File: src/rtl/silife_pkg.sv
// silife_pkg: shared MAX7219 register addresses, scan FSM states and the init word table
package silife_pkg;
  localparam logic [7:0] REG_DIGIT0 = 8'h01;
  localparam logic [7:0] REG_DECODE = 8'h09;
  localparam logic [7:0] REG_INTENSITY = 8'h0A;
  localparam logic [7:0] REG_SCANLIMIT = 8'h0B;
  localparam logic [7:0] REG_SHUTDOWN = 8'h0C;
  localparam logic [7:0] REG_TEST = 8'h0F;
  localparam logic [3:0] NUM_INIT_WORDS = 4'd5;
  typedef enum logic [1:0] {ST_IDLE, ST_LOAD, ST_SHIFT, ST_LATCH} state_t;
  function automatic logic [15:0] init_word(input logic [3:0] idx, input logic [3:0] intensity);
    return idx == 4'd0 ? {REG_SHUTDOWN, 8'h01} :
           idx == 4'd1 ? {REG_SCANLIMIT, 8'h07} :
           idx == 4'd2 ? {REG_DECODE, 8'h00} :
           idx == 4'd3 ? {REG_INTENSITY, 4'h0, intensity} :
                         {REG_TEST, 8'h00};
  endfunction
endpackage

File: src/rtl/silife_spi_tx16.sv
// silife_spi_tx16: serialises one 16-bit MAX7219 frame (load, shift, latch) with a load/ready handshake
module silife_spi_tx16 import silife_pkg::*; #(
  parameter int CLK_DIV = 2
) (
  input  logic        clk,
  input  logic        reset,
  input  logic        load,
  input  logic [15:0] word,
  output logic        ready,
  output logic        done,
  output logic        sck,
  output logic        mosi,
  output logic        cs
);
  state_t state, state_nx;
  logic [7:0] cnt;
  logic [3:0] bit_idx;
  logic ph;
  logic [15:0] sr;
  logic tick;
  assign tick = cnt == 8'(CLK_DIV - 1);
  // state register
  always_ff @(posedge clk or posedge reset)
    if (reset) state <= ST_IDLE;
    else state <= state_nx;
  // next state: a load offered at the end of latch chains straight into the next frame
  always_comb begin
    state_nx = state == ST_IDLE  ? (load ? ST_LOAD : ST_IDLE) :
               state == ST_LOAD  ? ST_SHIFT :
               state == ST_SHIFT ? (tick && ph && bit_idx == 4'd15 ? ST_LATCH : ST_SHIFT) :
                                   (tick ? (load ? ST_LOAD : ST_IDLE) : ST_LATCH);
  end
  // pin outputs decoded from state so reset forces them idle immediately
  always_comb begin
    ready = state == ST_IDLE;
    done = state == ST_LATCH && tick;
    sck = state == ST_SHIFT && ph;
    mosi = state == ST_SHIFT && sr[15];
    cs = state != ST_SHIFT;
  end
  // divider, half-period phase and shift register; data moves only on the sck falling step
  always_ff @(posedge clk or posedge reset)
    if (reset) begin
      cnt <= '0;
      bit_idx <= '0;
      ph <= 1'b0;
      sr <= '0;
    end else if (state == ST_LOAD) begin
      sr <= word;
      cnt <= '0;
      bit_idx <= '0;
      ph <= 1'b0;
    end else if (state == ST_SHIFT || state == ST_LATCH) begin
      cnt <= tick ? 8'd0 : cnt + 8'd1;
      if (tick && state == ST_SHIFT) begin
        ph <= ~ph;
        if (ph) begin
          sr <= {sr[14:0], 1'b0};
          bit_idx <= bit_idx + 4'd1;
        end
      end
    end
endmodule

File: src/rtl/silife_max7219_scan.sv
// silife_max7219_scan: walks the cell matrix rows and streams them to a MAX7219, with init on first refresh
module silife_max7219_scan import silife_pkg::*; #(
  parameter int         CLK_DIV   = 2,
  parameter logic [3:0] INTENSITY = 4'hF,
  parameter int         WIDTH     = 8,
  parameter int         HEIGHT    = 8
) (
  input  logic                      clk,
  input  logic                      reset,
  input  logic                      start,
  output logic                      busy,
  output logic                      frame_done,
  output logic [$clog2(HEIGHT)-1:0] row_select,
  input  logic [WIDTH-1:0]          cells,
  output logic                      sck,
  output logic                      mosi,
  output logic                      cs
);
  localparam int RW = $clog2(HEIGHT);
  localparam logic [3:0] LAST = NUM_INIT_WORDS + 4'(HEIGHT - 1);
  logic [3:0] word_idx, nxt_idx;
  logic init_done, ready, done, accept, adv, load;
  logic [15:0] word;
  silife_spi_tx16 #(.CLK_DIV(CLK_DIV)) u_tx (
    .clk(clk), .reset(reset), .load(load), .word(word),
    .ready(ready), .done(done), .sck(sck), .mosi(mosi), .cs(cs)
  );
  // sequencer decisions and the frame for the current word
  always_comb begin
    accept = start && ready && !busy && !frame_done;
    adv = done && word_idx != LAST;
    load = accept || adv;
    nxt_idx = word_idx + 4'd1;
    word = word_idx < NUM_INIT_WORDS ? init_word(word_idx, INTENSITY)
         : {REG_DIGIT0 + 8'(word_idx - NUM_INIT_WORDS), cells};
  end
  // word index, row address and refresh status; row_select moves as the next LOAD is entered
  always_ff @(posedge clk or posedge reset)
    if (reset) begin
      busy <= 1'b0;
      frame_done <= 1'b0;
      row_select <= '0;
      word_idx <= '0;
      init_done <= 1'b0;
    end else begin
      frame_done <= 1'b0;
      if (accept) begin
        busy <= 1'b1;
        word_idx <= init_done ? NUM_INIT_WORDS : 4'd0;
        if (init_done) row_select <= '0;
      end else if (adv) begin
        word_idx <= nxt_idx;
        if (nxt_idx >= NUM_INIT_WORDS) row_select <= RW'(nxt_idx - NUM_INIT_WORDS);
      end else if (done) begin
        busy <= 1'b0;
        frame_done <= 1'b1;
        init_done <= 1'b1;
      end
    end
endmodule

File: config.mk
export PLATFORM = ihp-sg13g2
export DESIGN_NAME = silife_max7219_scan
export DESIGN_NICKNAME = d
export VERILOG_FILES = /design/src/rtl/silife_pkg.sv /design/src/rtl/silife_spi_tx16.sv /design/src/rtl/silife_max7219_scan.sv
export SDC_FILE = /design/constraint.sdc
export NUM_CORES = 1
export LEC_CHECK = 0
export BUFFER_PORTS_ARGS = -buffer_cell sg13g2_buf_1
export CELL_PAD_IN_SITES_DETAIL_PLACEMENT = 1
export CELL_PAD_IN_SITES_GLOBAL_PLACEMENT = 1
export CORE_MARGIN = 22
export CORE_UTILIZATION = 50
export CTS_BUF_LIST = sg13g2_buf_8
export DETAILED_ROUTE_END_ITERATION = 10
export GPL_TIMING_DRIVEN = 0
export HOLD_SLACK_MARGIN = 0.08
export PLACE_DENSITY = 0.84
export SLEW_MARGIN = 0
export SYNTH_ARGS = -nofsm -noshare
export SYNTH_HDL_FRONTEND = slang
export SYNTH_SLANG_ARGS = --single-unit
File: constraint.sdc
create_clock -name clk -period 2.95 [get_ports clk]
set_input_delay 0.295 -clock clk [delete_from_list [all_inputs] [get_ports clk]]
set_output_delay 0.295 -clock clk [all_outputs]
set_load 0.03 [all_outputs]
== Word-level counts from Yosys, hierarchy flattened ==
Index checks and enable logic that the tools add are counted.
Word-level totals
  memory bits (read-only): 0
  input port bits: 11
  memory bits (writable): 0
  memories kept: 0
  bits in latches: 0
  logic and storage cells: 98
  flip-flop bits (word level): 41
  output and inout port bits: 8
Cells by class
  eq/ne operators: 12
  divide/modulo/power cells: 0
  $add $sub $neg: 6
  multiplexer cells: 38
  shift-type cells: 0
  bitwise logic cells: 3
  reductions and logical operators: 27
  magnitude comparators: 2
  multiply operators: 0
Operators with widths (number)
  $mux 16: 5
  $mux 11: 4
  $mux 4: 6
  $mux 8: 3
  $mux 3: 5
  $reduce_bool 2->1: 6
  $mux 1: 11
  $logic_and 1x1->1: 10
  $reduce_and 3->1: 3
  $add 4x1->4 const B: 2
  $add 8x1->8 const B: 1
  $eq 4x2->1 const B: 2
  $eq 8x1->1 const B: 1
  $mux 2: 4
  $add 2x5->6 const A: 1
  $ne 2x2->1 const B: 3
  $sub 4x3->5 const B: 1
  $eq 2x2->1 const B: 2
  $eq 4x1->1 const B: 1
  $eq 4x4->1 const B: 1
  $ge 4x3->1 const B: 1
  $logic_not 4->1: 1
  $lt 4x3->1 const B: 1
  $ne 4x4->1 const B: 1
  other kinds (7): 12

== Logic depth before layout (Yosys ltp) ==
Gate-level depths: netlist of the first run.
  depth in word-level cells: 10
  gate-level depth with buffers: 8
  mapped depth without buffers: 5

== By module ==
From an unflattened synthesis of the first run, not the netlist that was laid out.
Unflattened totals
  cell total of the unflattened synthesis: 261
  area total of the unflattened synthesis: 4187.3 sq um
By module, submodules not included
  silife_spi_tx16: instances 1, cells each 161, area each 2821.1 sq um
  silife_max7219_scan: instances 1, cells each 100, area each 1366.2 sq um

== Worst setup path after synthesis of the first run ==
OpenSTA, ideal clock, no wires.
  path type: register -> register
  start point: register u_tx.cnt[2]
  end point: register u_tx.sr[8]
  path slack: 1763 ps
  data required time: 2831 ps
  stages on the path, launching flop included: 7
  arrival time: 1068 ps
  clock period less this slack: 1187 ps
  path through: dfrbpq_1 or4_1 nor4_2 buf_4 buf_8 mux2_1 a21o_1
On the way
  longest elaborated chain between the ends: 4
RTL lines
  from (decl): line silife_spi_tx16.sv:16  | logic [7:0] cnt;
  from (signal assigned): line silife_spi_tx16.sv:54  | cnt <= tick ? 8'd0 : cnt + 8'd1;
  $eq 8x1->1: line silife_spi_tx16.sv:21  | assign tick = cnt == 8'(CLK_DIV - 1);
  $logic_and 1x1->1: line silife_spi_tx16.sv:55  | if (tick && state == ST_SHIFT) begin
  $reduce_bool 2->1 (no source line)
  $reduce_and 3->1 (no source line)
  to (signal assigned): line silife_spi_tx16.sv:49  | sr <= word;
  to (signal assigned): line silife_spi_tx16.sv:58  | sr <= {sr[14:0], 1'b0};
  to (decl): line silife_spi_tx16.sv:19  | logic [15:0] sr;
No other way between the ends.
A chain may end at the register's enable or synchronous reset.

== Worst setup path in the final report of the first run ==
  start point: register u_tx.cnt[2]
  end point: register u_tx.sr[1]
The elaborated chain is that of the path after synthesis.

==> results of run 1 <==
## final timing paths
check	cells past startpoint	start	to
setup / recovery	8	u_tx.cnt[2]	u_tx.sr[1]
hold / removal	2	u_tx.sr[11]	u_tx.sr[12]
setup reg to reg	8	u_tx.cnt[2]	u_tx.sr[1]
hold reg to reg	2	u_tx.sr[11]	u_tx.sr[12]
max in group asynchronous	4	reset	u_tx.cnt[1]
min in group asynchronous	3	reset	u_tx.cnt[4]
## final cells by class
| cell class | instances | area [um2] | share of cell area |
|---|---|---|---|
| sequential | 41 | 2010 | 0.434 |
| multi-input combinational | 170 | 1770 | 0.382 |
| timing repair buffer | 38 | 276 | 0.0595 |
| buffer | 16 | 245 | 0.0529 |
| clock buffer | 9 | 212 | 0.0458 |
| inverter | 15 | 83.5 | 0.0180 |
| clock inverter | 7 | 38.1 | 0.00823 |
## per-layer routing
metal,global-route usage,vias to the layer above,wire (um)
Metal5,0,-,0
Metal4,0,0,80
Metal3,0.0916,15,3210
Metal2,0.164,872,4210
Metal1,-,969,-
## per-stage QoR
stage               std cells  area (um2)
CTS                       296        4630
global route              296        4630
detailed placement        280        4380
floorplan                 242        4110
global placement          260        4240
finish                    296        4630
## power groups by stage
| stage | sequential [mW] | combinational [mW] | clock (mW) |
|---|---|---|---|
| final | 0.740 | 0.0170 | 0.386 |
| after CTS | 0.740 | 0.0174 | 0.393 |
| after floorplan | 0.747 | 0.00860 | 0 |
| after detailed placement | 0.747 | 0.0173 | 0 |
| after global routing | 0.740 | 0.0190 | 0.412 |
| after global placement | 0.748 | 0.0145 | 0 |
## cells in the final DEF, fill, tap and decap left out, types with 7 or more instances in the layout
| cell type | n |
|---|---|
| a21oi_1 | 19 |
| mux2_1 | 12 |
| a22oi_1 | 11 |
| xnor2_1 | 8 |
| inv_1 | 21 |
| nand2_1 | 20 |
| buf_8 | 15 |
| nor2_1 | 20 |
| nand2b_1 | 9 |
| nand3_1 | 9 |
| a21o_1 | 7 |
| dfrbpq_1 | 41 |
| buf_1 | 43 |
| o21ai_1 | 16 |
## cell families (layout without fill, tap and decap cells)
kind of cell,count (synthesis),in the layout,share of synthesized area
AND/OR/NAND/NOR,91,91,0.200
AO/OA/AOI/OAI,57,57,0.142
flip-flops,41,41,0.489
buffers and inverters,31,85,0.0800
multiplexers,12,12,0.0530
XOR/XNOR,10,10,0.0354
## flip-flops by register name (all words and copies together), names as in the netlist
signal / cells
word_idx: 4
u_tx.state: 2
u_tx.sr: 16
row_select: 3
init_done: 1
u_tx.cnt: 8
busy: 1
frame_done: 1
u_tx.ph: 1
u_tx.bit_idx: 4
## worst register-to-register path, stage by stage (launching register included)
cell and delay [ns]:
dfrbpq_1 0.22, or4_1 0.28, nor4_2 0.16, buf_4 0.17, buf_8 0.09, buf_1 0.17
mux2_1 0.21, nor2_1 0.06, a21oi_1 0.04
==> impl_metrics.toml, run 1 <==
[floorplanning]
die_x_um = 135
io_pins = 19
row_count = 23
die_area_mm2 = 0.0181
initial_core_util = 0.523
coreArea_mm2 = 0.00785
n_tap_cell = 0
dieHeight_um = 135

[grt]
globalRoute.totalOverflow = 0
antenna_found_initial = 0
grt_use_total = 0.0616
grt_start_max_net_pins = 9
grt_pass1_wl_mm = 12.4
grt_pass1_vias = 2033

[logic_synthesis]
ys_seq_elements = 41
syn_nets = 253
synth_top_area_share = 0.489
netlist_instances = 242
ys_top_cells_by_area = "dfrbpq_1, mux2_1, a21oi_1"
yosysMostFrequentCell = "dfrbpq_1"
synth_area_mm2 = 0.00411
yosysUniqueCellTypes = 32
ys_warn_count = 1
netlist_top_cells_count = "dfrbpq_1, nand2_1, nor2_1, a21oi_1, o21ai_1"
yosysSeqAreaShare = 0.489
post-synth-top-area-cell = "dfrbpq_1"
synth_area_per_cell_um2 = 17.0
ys.flop_type = "dfrbpq_1"

[sta]
slew_headroom = 0.893
drv_fanout = 0
setup-violations-final = 0
max_freq_mhz = 657
clock_skew_ns = 0.00384
fin_tns_setup_ns = 0
fin_ws_ns = 1.43
min_period_ns = 1.52
rsz0062_at_grt = "no"
worst_pin_slew_ns = 0.268
fin_crit_sh = 0.516
fin_hold_ws_ns = 0.299
hold_viol_final = 0
report.final.slew_viol_count = 0

[placement]
globalplace.congestion = 0.479
portBuffers = 18
dp_slack_ns = 1.43
dp_hpwl_mm = 5.51

[pwr]
ir_worst_vdd_uv = 2220
pwr-share-seq = 0.647
p_sw_uw = 167
p_total_mw = 1.14
power_leakage_nw = 197
powerDensity_mw_per_mm2 = 247
comb_power_share = 0.015
clock_power_share = 0.338
cellInternalPower_uw = 976
swShare = 0.146

[route]
via_per_inst = 6.27
drt_iter0_drc = 111
wl_mm = 7.50
ant_nets = 0
vias = 1856
drt_pass1_iterations = 4
wl_per_cell_um = 25.4
drc = 0

[clocking]
cts_resized = 0
clock_latency_ns = 0.17
cts_root_buffer = "buf_8"
cts_tree = "built"
path_clk_slew_ns = 0.03
htree_levels = 3
cts_hold_buf = 0
post_cts.repair.setup_buffers = 0
cts_made_buffers = 9
cts_sinks = 41
clockBufferDepth = 2

[outcome]
status = "completed"

[critical_path]
path_class = "register to register"
crit_path_end_kind = "register"
cpMaxStageDelayCell = "or4_1"
start_kind = "register"
slowest_delay_ns = 0.28
path_cells = "or4_1 -> nor4_2 -> buf_4 -> buf_8 -> buf_1 -> mux2_1 -> nor2_1 -> a21oi_1"
required_ns = 2.99
critical_path.top_delay_family = "simple AND/OR/NAND/NOR gates"
cp_max_fo = 8
ff2ff_setup_slack_ns = 1.43
path_buf_inv = 3
arrival_ns = 1.57

[cells_and_area]
fill_cells = 523
antennaDiodeCount = 0
post-route-util = 0.590
final_nets = 302
drive_gt1_frac = 0.0878
area_growth_pct = 12.8

[run]
maxCapViolCount = 0

[min_path]
hp-class = "register to register"
No activity file was read; power rests on OpenSTA's default activity.
==> run 2, diff against run 1 <==
ABC_AREA = 1   (was not set)
CORE_UTILIZATION = 48   (was 50)
PLACE_DENSITY = 0.83   (was 0.84)
clock period = 1.4 ns   (was 2.95 ns; I/O delays follow)
==> run 2 against run 1 <==
Net effect:
- synthesized cell count increased by 7.4%
- clock power increased by 110%
- register-to-register slack got worse by 1.3 ns
- worst setup slack lost 1.3 ns
- via count up 0.22%
- clock skew shrank 0.0013 ns
- die area down 1.2%
- first-iteration DRC count decreased by 55%
- worst hold slack lost 0.11 ns
- fmax up 15%
- highest routed layer unchanged
==> impl_metrics.toml, run 2 <==
[outcome]
status = "completed"

[cells_and_area]
max_flop_register = "u_tx.sr"
drive_gt1_frac = 0.121
final_cell_mix = "nand2_1, dfrbpq_1, inv_1"
antennaDiodeCount = 0
final_nets = 320
post-route-util = 0.567
fill_cells = 553
largest_reg_flops = 16
reg_top3 = "u_tx.sr: 16 flops, u_tx.cnt: 8 flops"
area_growth_pct = 13.8

[logic_synthesis]
synth_top_area_share = 0.519
ys.flop_type = "dfrbpq_1"
yosysUniqueCellTypes = 27
netlist_instances = 260
ys_top_cells_by_area = "dfrbpq_1, nand2_1, nor2_1"
netlist_top_cells_count = "dfrbpq_1, nand2_1, inv_1, nor2_1, o21ai_1"
ys_seq_elements = 41
yosysSeqAreaShare = 0.519
synth_area_mm2 = 0.00387
syn_nets = 271
post-synth-top-area-cell = "dfrbpq_1"
synth_area_per_cell_um2 = 14.9
ys_warn_count = 1

[critical_path]
arrival_ns = 1.36
cp_max_fo = 8
required_ns = 1.44
path_cells = "inv_4 -> nor2_2 -> nand2_2 -> nor2_2 -> nand2_2 -> buf_2 -> nand2_2 -> buf_8 -> buf_2 -> nand2_2 -> o21ai_1"
start_kind = "register"
critical_path.top_delay_family = "simple AND/OR/NAND/NOR gates"
path_buf_inv = 4
path_class = "register to register"
cpMaxStageDelayCell = "dfrbpq_1"
crit_path_end_kind = "register"
slowest_delay_ns = 0.25
crit_path_frequent_cell = "nand2_2"

[pwr]
p_sw_uw = 346
swShare = 0.145
powerDensity_mw_per_mm2 = 542
clock_power_share = 0.341
ir_worst_vdd_uv = 4250
cellInternalPower_mw = 2.04
power_leakage_nw = 198
pwr-share-seq = 0.647
comb_power_share = 0.012

[placement]
dp_hpwl_mm = 5.68
portBuffers = 18
globalplace.congestion = 0.479
dp_slack_ns = -0.176

[grt]
grt_pass1_wl_mm = 12.0
grt_use_total = 0.0607
grt_start_max_net_pins = 9
grt_pass1_vias = 1970
antenna_found_initial = 0
globalRoute.totalOverflow = 0

[floorplanning]
n_tap_cell = 0
dieHeight_um = 134
initial_core_util = 0.499
coreArea_mm2 = 0.00776
row_count = 23
die_area_mm2 = 0.0179
io_pins = 19
die_x_um = 134

[clocking]
path_clk_slew_ns = 0.03
htree_levels = 3
cts_tree = "built"
cts_sinks = 41
clock_latency_ns = 0.17
cts_root_buffer = "buf_8"
cts_made_buffers = 9
clockBufferDepth = 2

[sta]
clock_skew_ns = 0.00255
fin_crit_sh = 0.943
drv_fanout = 0
slew_headroom = 0.887
hold_viol_final = 0
min_period_ns = 1.32
worst_pin_slew_ns = 0.283
max_freq_mhz = 758
setup-violations-final = 0
report.final.slew_viol_count = 0
fin_ws_ns = 0.0799

[route]
drt_iter0_drc = 50
wl_per_cell_um = 24.0
wl_mm = 7.55
via_per_inst = 5.92
vias = 1860
drc = 0
drt_pass1_iterations = 4
ant_nets = 0

[run]
maxCapViolCount = 0

[min_path]
hp-class = "primary input to register"
run 2: cell count changes in the layout (fill, tap and decap cells not counted), sizes merged, moves of 11 or more:
cell   previous run  this run
nand2            20        48
buf              63        52
mux2             12         0
inv              22        41
nor2             21        37
run 2: what timing repair did:
item | 4_1_cts | 5_1_grt
endpoints found under the setup margin | 18 | 10
hold buffers | 0 | 0
endpoints found under the hold margin | 0 | 0
pin swaps | 1 | 2
resized for setup | 3 | 1
setup buffers | 1 | 5
run 2: per-layer routing:
| layer | global-route usage | routed length (um) |
|---|---|---|
| Metal5 | 0 | 0 |
| Metal4 | 0 | 76 |
| Metal3 | 0.0942 | 3260 |
| Metal2 | 0.157 | 4210 |
run 2: logic make-up after synthesis:
kind of cell | Yosys count | share of synthesized area
flip-flops | 41 | 0.519
AO/OA/AOI/OAI | 53 | 0.130
buffers and inverters | 39 | 0.0727
XOR/XNOR | 1 | 0.00375
AND/OR/NAND/NOR | 126 | 0.274
run 2: stage by stage:
stage	TNS [ns]	std cells	power (mW)	area (um2)	hold WS, ns
2_1_floorplan	0	260	1.57	3870	0.260
3_3_place_gp	-0.264	278	1.58	4000	0.272
3_5_place_dp	-1.58	292	1.59	4100	0.278
4_1_cts	0	309	2.41	4370	0.186
5_1_grt	-0.0387	314	2.45	4400	0.192
6_report	0	314	2.39	4400	0.189
run 2: path summary, 6_finish.rpt:
path                             start            end  slack [ns]  cells after the start
max                        u_tx.cnt[0]     u_tx.sr[2]        0.08                     11
min                           cells[0]     u_tx.sr[0]        0.19                      3
max reg2reg                u_tx.cnt[0]     u_tx.sr[2]        0.08                     11
min reg2reg                  init_done      init_done        0.28                      2
max in group asynchronous        reset    u_tx.sr[15]        0.69                      4
min in group asynchronous        reset  u_tx.state[1]        0.34                      3
run 2: power groups by stage:
stage / Clock, mW / Combinational [mW] / Sequential, mW
floorplan: 0 / 0.0133 / 1.56
global placement: 0 / 0.0235 / 1.56
detailed placement: 0 / 0.0300 / 1.56
CTS: 0.833 / 0.0302 / 1.54
global route: 0.877 / 0.0327 / 1.54
finish: 0.813 / 0.0296 / 1.54
run 2: worst min-delay path, cell delays in order:
cell and delay (ns):
buf_1 0.05, a221oi_1 0.06, nor2b_1 0.04
run 2: layout make-up:
class / count / area (um2) / area share
Buffer: 5 / 87.1 / 0.0198
Sequential cell: 41 / 2010 / 0.456
Clock buffer: 9 / 212 / 0.0482
Timing Repair Buffer: 38 / 283 / 0.0643
Multi-Input combinational cell: 180 / 1580 / 0.359
Inverter: 34 / 194 / 0.0441
Clock inverter: 7 / 38.1 / 0.00865
==> run 3, diff against run 2 <==
ABC_AREA = not set   (was 1)
CORE_UTILIZATION = 44   (was 48)
PLACE_DENSITY = 0.79   (was 0.83)
SYNTH_HIERARCHICAL = 1   (was not set)
clock period = 1.2 ns   (was 1.4 ns; I/O delays follow)
==> run 3 against run 2 <==
Net effect:
- first-iteration DRC count increased to 3.8 times the previous value
- the run now ends with setup timing unresolved
- sequential power up 18%
- worst hold slack got worse by 0.0039 ns
- synthesized area increased by 8.2%
- register-to-register slack lost 0.16 ns
- largest cell class unchanged
- clock power increased by 17%
==> impl_metrics.toml, run 3 <==
[grt]
globalRoute.totalOverflow = 0
antenna_found_initial = 0
grt_pass1_wl_mm = 13.9
grt_pass1_vias = 2150
grt_start_max_net_pins = 9
grt_use_total = 0.0624

[sta]
fin_crit_sh = 1.06
max_freq_mhz = 784
rsz0062_at_grt = "yes"
drv_fanout = 0
fin_tns_setup_ns = -0.708
min_period_ns = 1.28
report.final.slew_viol_count = 0
fin_hold_ws_ns = 0.185
fin_ws_ns = -0.0755
worst_pin_slew_ns = 0.238
slew_headroom = 0.905
hold_viol_final = 0
setup-violations-final = 25
clock_skew_ns = 0.00267

[clocking]
clock_latency_ns = 0.17
cts_made_buffers = 9
cts_sinks = 41
path_clk_slew_ns = 0.03
cts_tree = "built"
clockBufferDepth = 2
cts_root_buffer = "buf_8"
htree_levels = 3

[placement]
portBuffers = 18
dp_hpwl_mm = 6.21
globalplace.congestion = 0.488
dpl-instance-area_mm2 = 0.00448

[cells_and_area]
post-route-util = 0.567
layout_commonest_cell = "buf_1"
area_growth_pct = 24.7
final_area_mm2 = 0.00522
reg_top3 = "u_tx/sr: 16 flops, u_tx/cnt: 8 flops"
max_flop_register = "u_tx/sr"
final_cell_mix = "buf_1, dfrbpq_1, inv_1"
antennaDiodeCount = 0
drive_gt1_frac = 0.194
largest_reg_flops = 16
fill_cells = 621
final_nets = 341

[floorplanning]
initial_core_util = 0.455
coreArea_mm2 = 0.00921
n_tap_cell = 0
die_area_mm2 = 0.0200
die_x_um = 142
dieHeight_um = 142
io_pins = 19
row_count = 25

[route]
ant_nets = 0
wl_per_cell_um = 26.9
via_per_inst = 6.33
drt_iter0_drc = 189
drc = 0
metal4_length_um = 157
route.layer.metal2.wl_mm = 5.23
wl_metal3_mm = 3.62
top_layer = "Metal4"
wl_mm = 9.02
vias = 2120
drt_pass1_iterations = 4

[logic_synthesis]
yosysMostFrequentCell = "dfrbpq_1"
ys.flop_type = "dfrbpq_1"
ys_warn_count = 4
netlist_instances = 261
synth_top_area_share = 0.480
yosysUniqueCellTypes = 32
netlist_top_cells_count = "dfrbpq_1, a21oi_1, o21ai_1, inv_1, nor2_1"
post-synth-top-area-cell = "dfrbpq_1"
ys_top_cells_by_area = "dfrbpq_1, mux2_1, a21oi_1"
yosysSeqAreaShare = 0.480
ys_seq_elements = 41
synth_area_per_cell_um2 = 16.0
synth_area_mm2 = 0.00419

[pwr]
powerDensity_mw_per_mm2 = 539
power_leakage_nw = 249
ir_worst_vdd_uv = 6610
p_total_mw = 2.82

[critical_path]
arrival_ns = 1.32
required_ns = 1.24
cp_max_fo = 7
path_class = "register to register"
crit_path_end_kind = "register"
start_kind = "register"
r2r_cells = 7

[min_path]
hold_path_depth = 4
hp-class = "primary input to register"

[outcome]
violations = "setup timing"
status = "finished, violations left"

[run]
maxCapViolCount = 0
## run 3: cell count changes after synthesis, sizes merged, moves of 8 or more
| cell | previous run | this run |
|---|---|---|
| nor3 | 9 | 1 |
| inv | 34 | 20 |
| nor2 | 37 | 20 |
| and2 | 1 | 11 |
| nand2 | 48 | 18 |
| mux2 | 0 | 16 |
| buf | 5 | 13 |
## run 3: stage by stage
stage | instances | setup WS (ns)
2_1_floorplan | 264 | -0.00790
3_3_place_gp | 282 | -0.164
3_5_place_dp | 300 | -0.513
4_1_cts | 332 | -0.0752
5_1_grt | 335 | -0.156
6_report | 335 | -0.0755
## run 3: logic make-up (layout without fill, tap and decap cells)
family                 count (synthesis)  in the layout  share of synthesized area
flip-flops                            41             41                      0.480
buffers and inverters                 33            104                     0.0633
other                                  1              4                    0.00173
AO/OA/AOI/OAI                         65             65                      0.152
AND/OR/NAND/NOR                      102            102                      0.224
multiplexers                          16             16                     0.0693
XOR/XNOR                               3              3                     0.0104
## run 3: layout make-up
class / instances / area, um2 / share of cell area
Sequential cell: 41 / 2020 / 0.387
Clock buffer: 9 / 212 / 0.0407
Clock inverter: 7 / 38.1 / 0.00730
Multi-Input combinational cell: 186 / 2000 / 0.383
Timing Repair Buffer: 56 / 624 / 0.120
Buffer: 12 / 187 / 0.0358
Tie cell: 4 / 29.0 / 0.00556
Inverter: 20 / 111 / 0.0212
## run 3: critical path, cell delays in order (launching register included)
cell and delay (ns):
dfrbpq_1 0.23, nand2b_2 0.18, nor3_2 0.12, and3_2 0.21, o21ai_1 0.10, a21o_1 0.16, nand3_1 0.06, nand4_1 0.08
## run 3: power breakdown
group	internal, mW	total (mW)	switching (mW)
clock network	0.568	0.950	0.381
registers	1.81	1.81	0.00277
logic	0.0205	0.0560	0.0355
## run 3: worst paths after layout
kind / start / endpoint / slack (ns)
hold reg to reg: u_tx/sr[8] / u_tx/sr[8] / 0.29
max in group asynchronous: reset / u_tx/sr[2] / 0.50
hold / removal: cells[7] / u_tx/sr[7] / 0.19
min in group asynchronous: reset / word_idx[2] / 0.21
setup reg to reg: u_tx/cnt[1] / row_select[1] / -0.08
setup / recovery: u_tx/cnt[1] / row_select[1] / -0.08
## run 3: per-layer routing
layer	global-route usage	up-vias
Metal1	-	1090
Metal2	0.171	995
Metal3	0.0882	35
Metal4	0.00142	0
Metal5	0	-
## run 3: what timing repair did
| item | 4_1_cts | 5_1_grt |
|---|---|---|
| setup buffers | 16 | 4 |
| endpoints found under the setup margin | 35 | 35 |
| hold buffers | 0 | 0 |
| resized for setup | 37 | 22 |
| cloned | 0 | 0 |
| pin swaps | 23 | 17 |
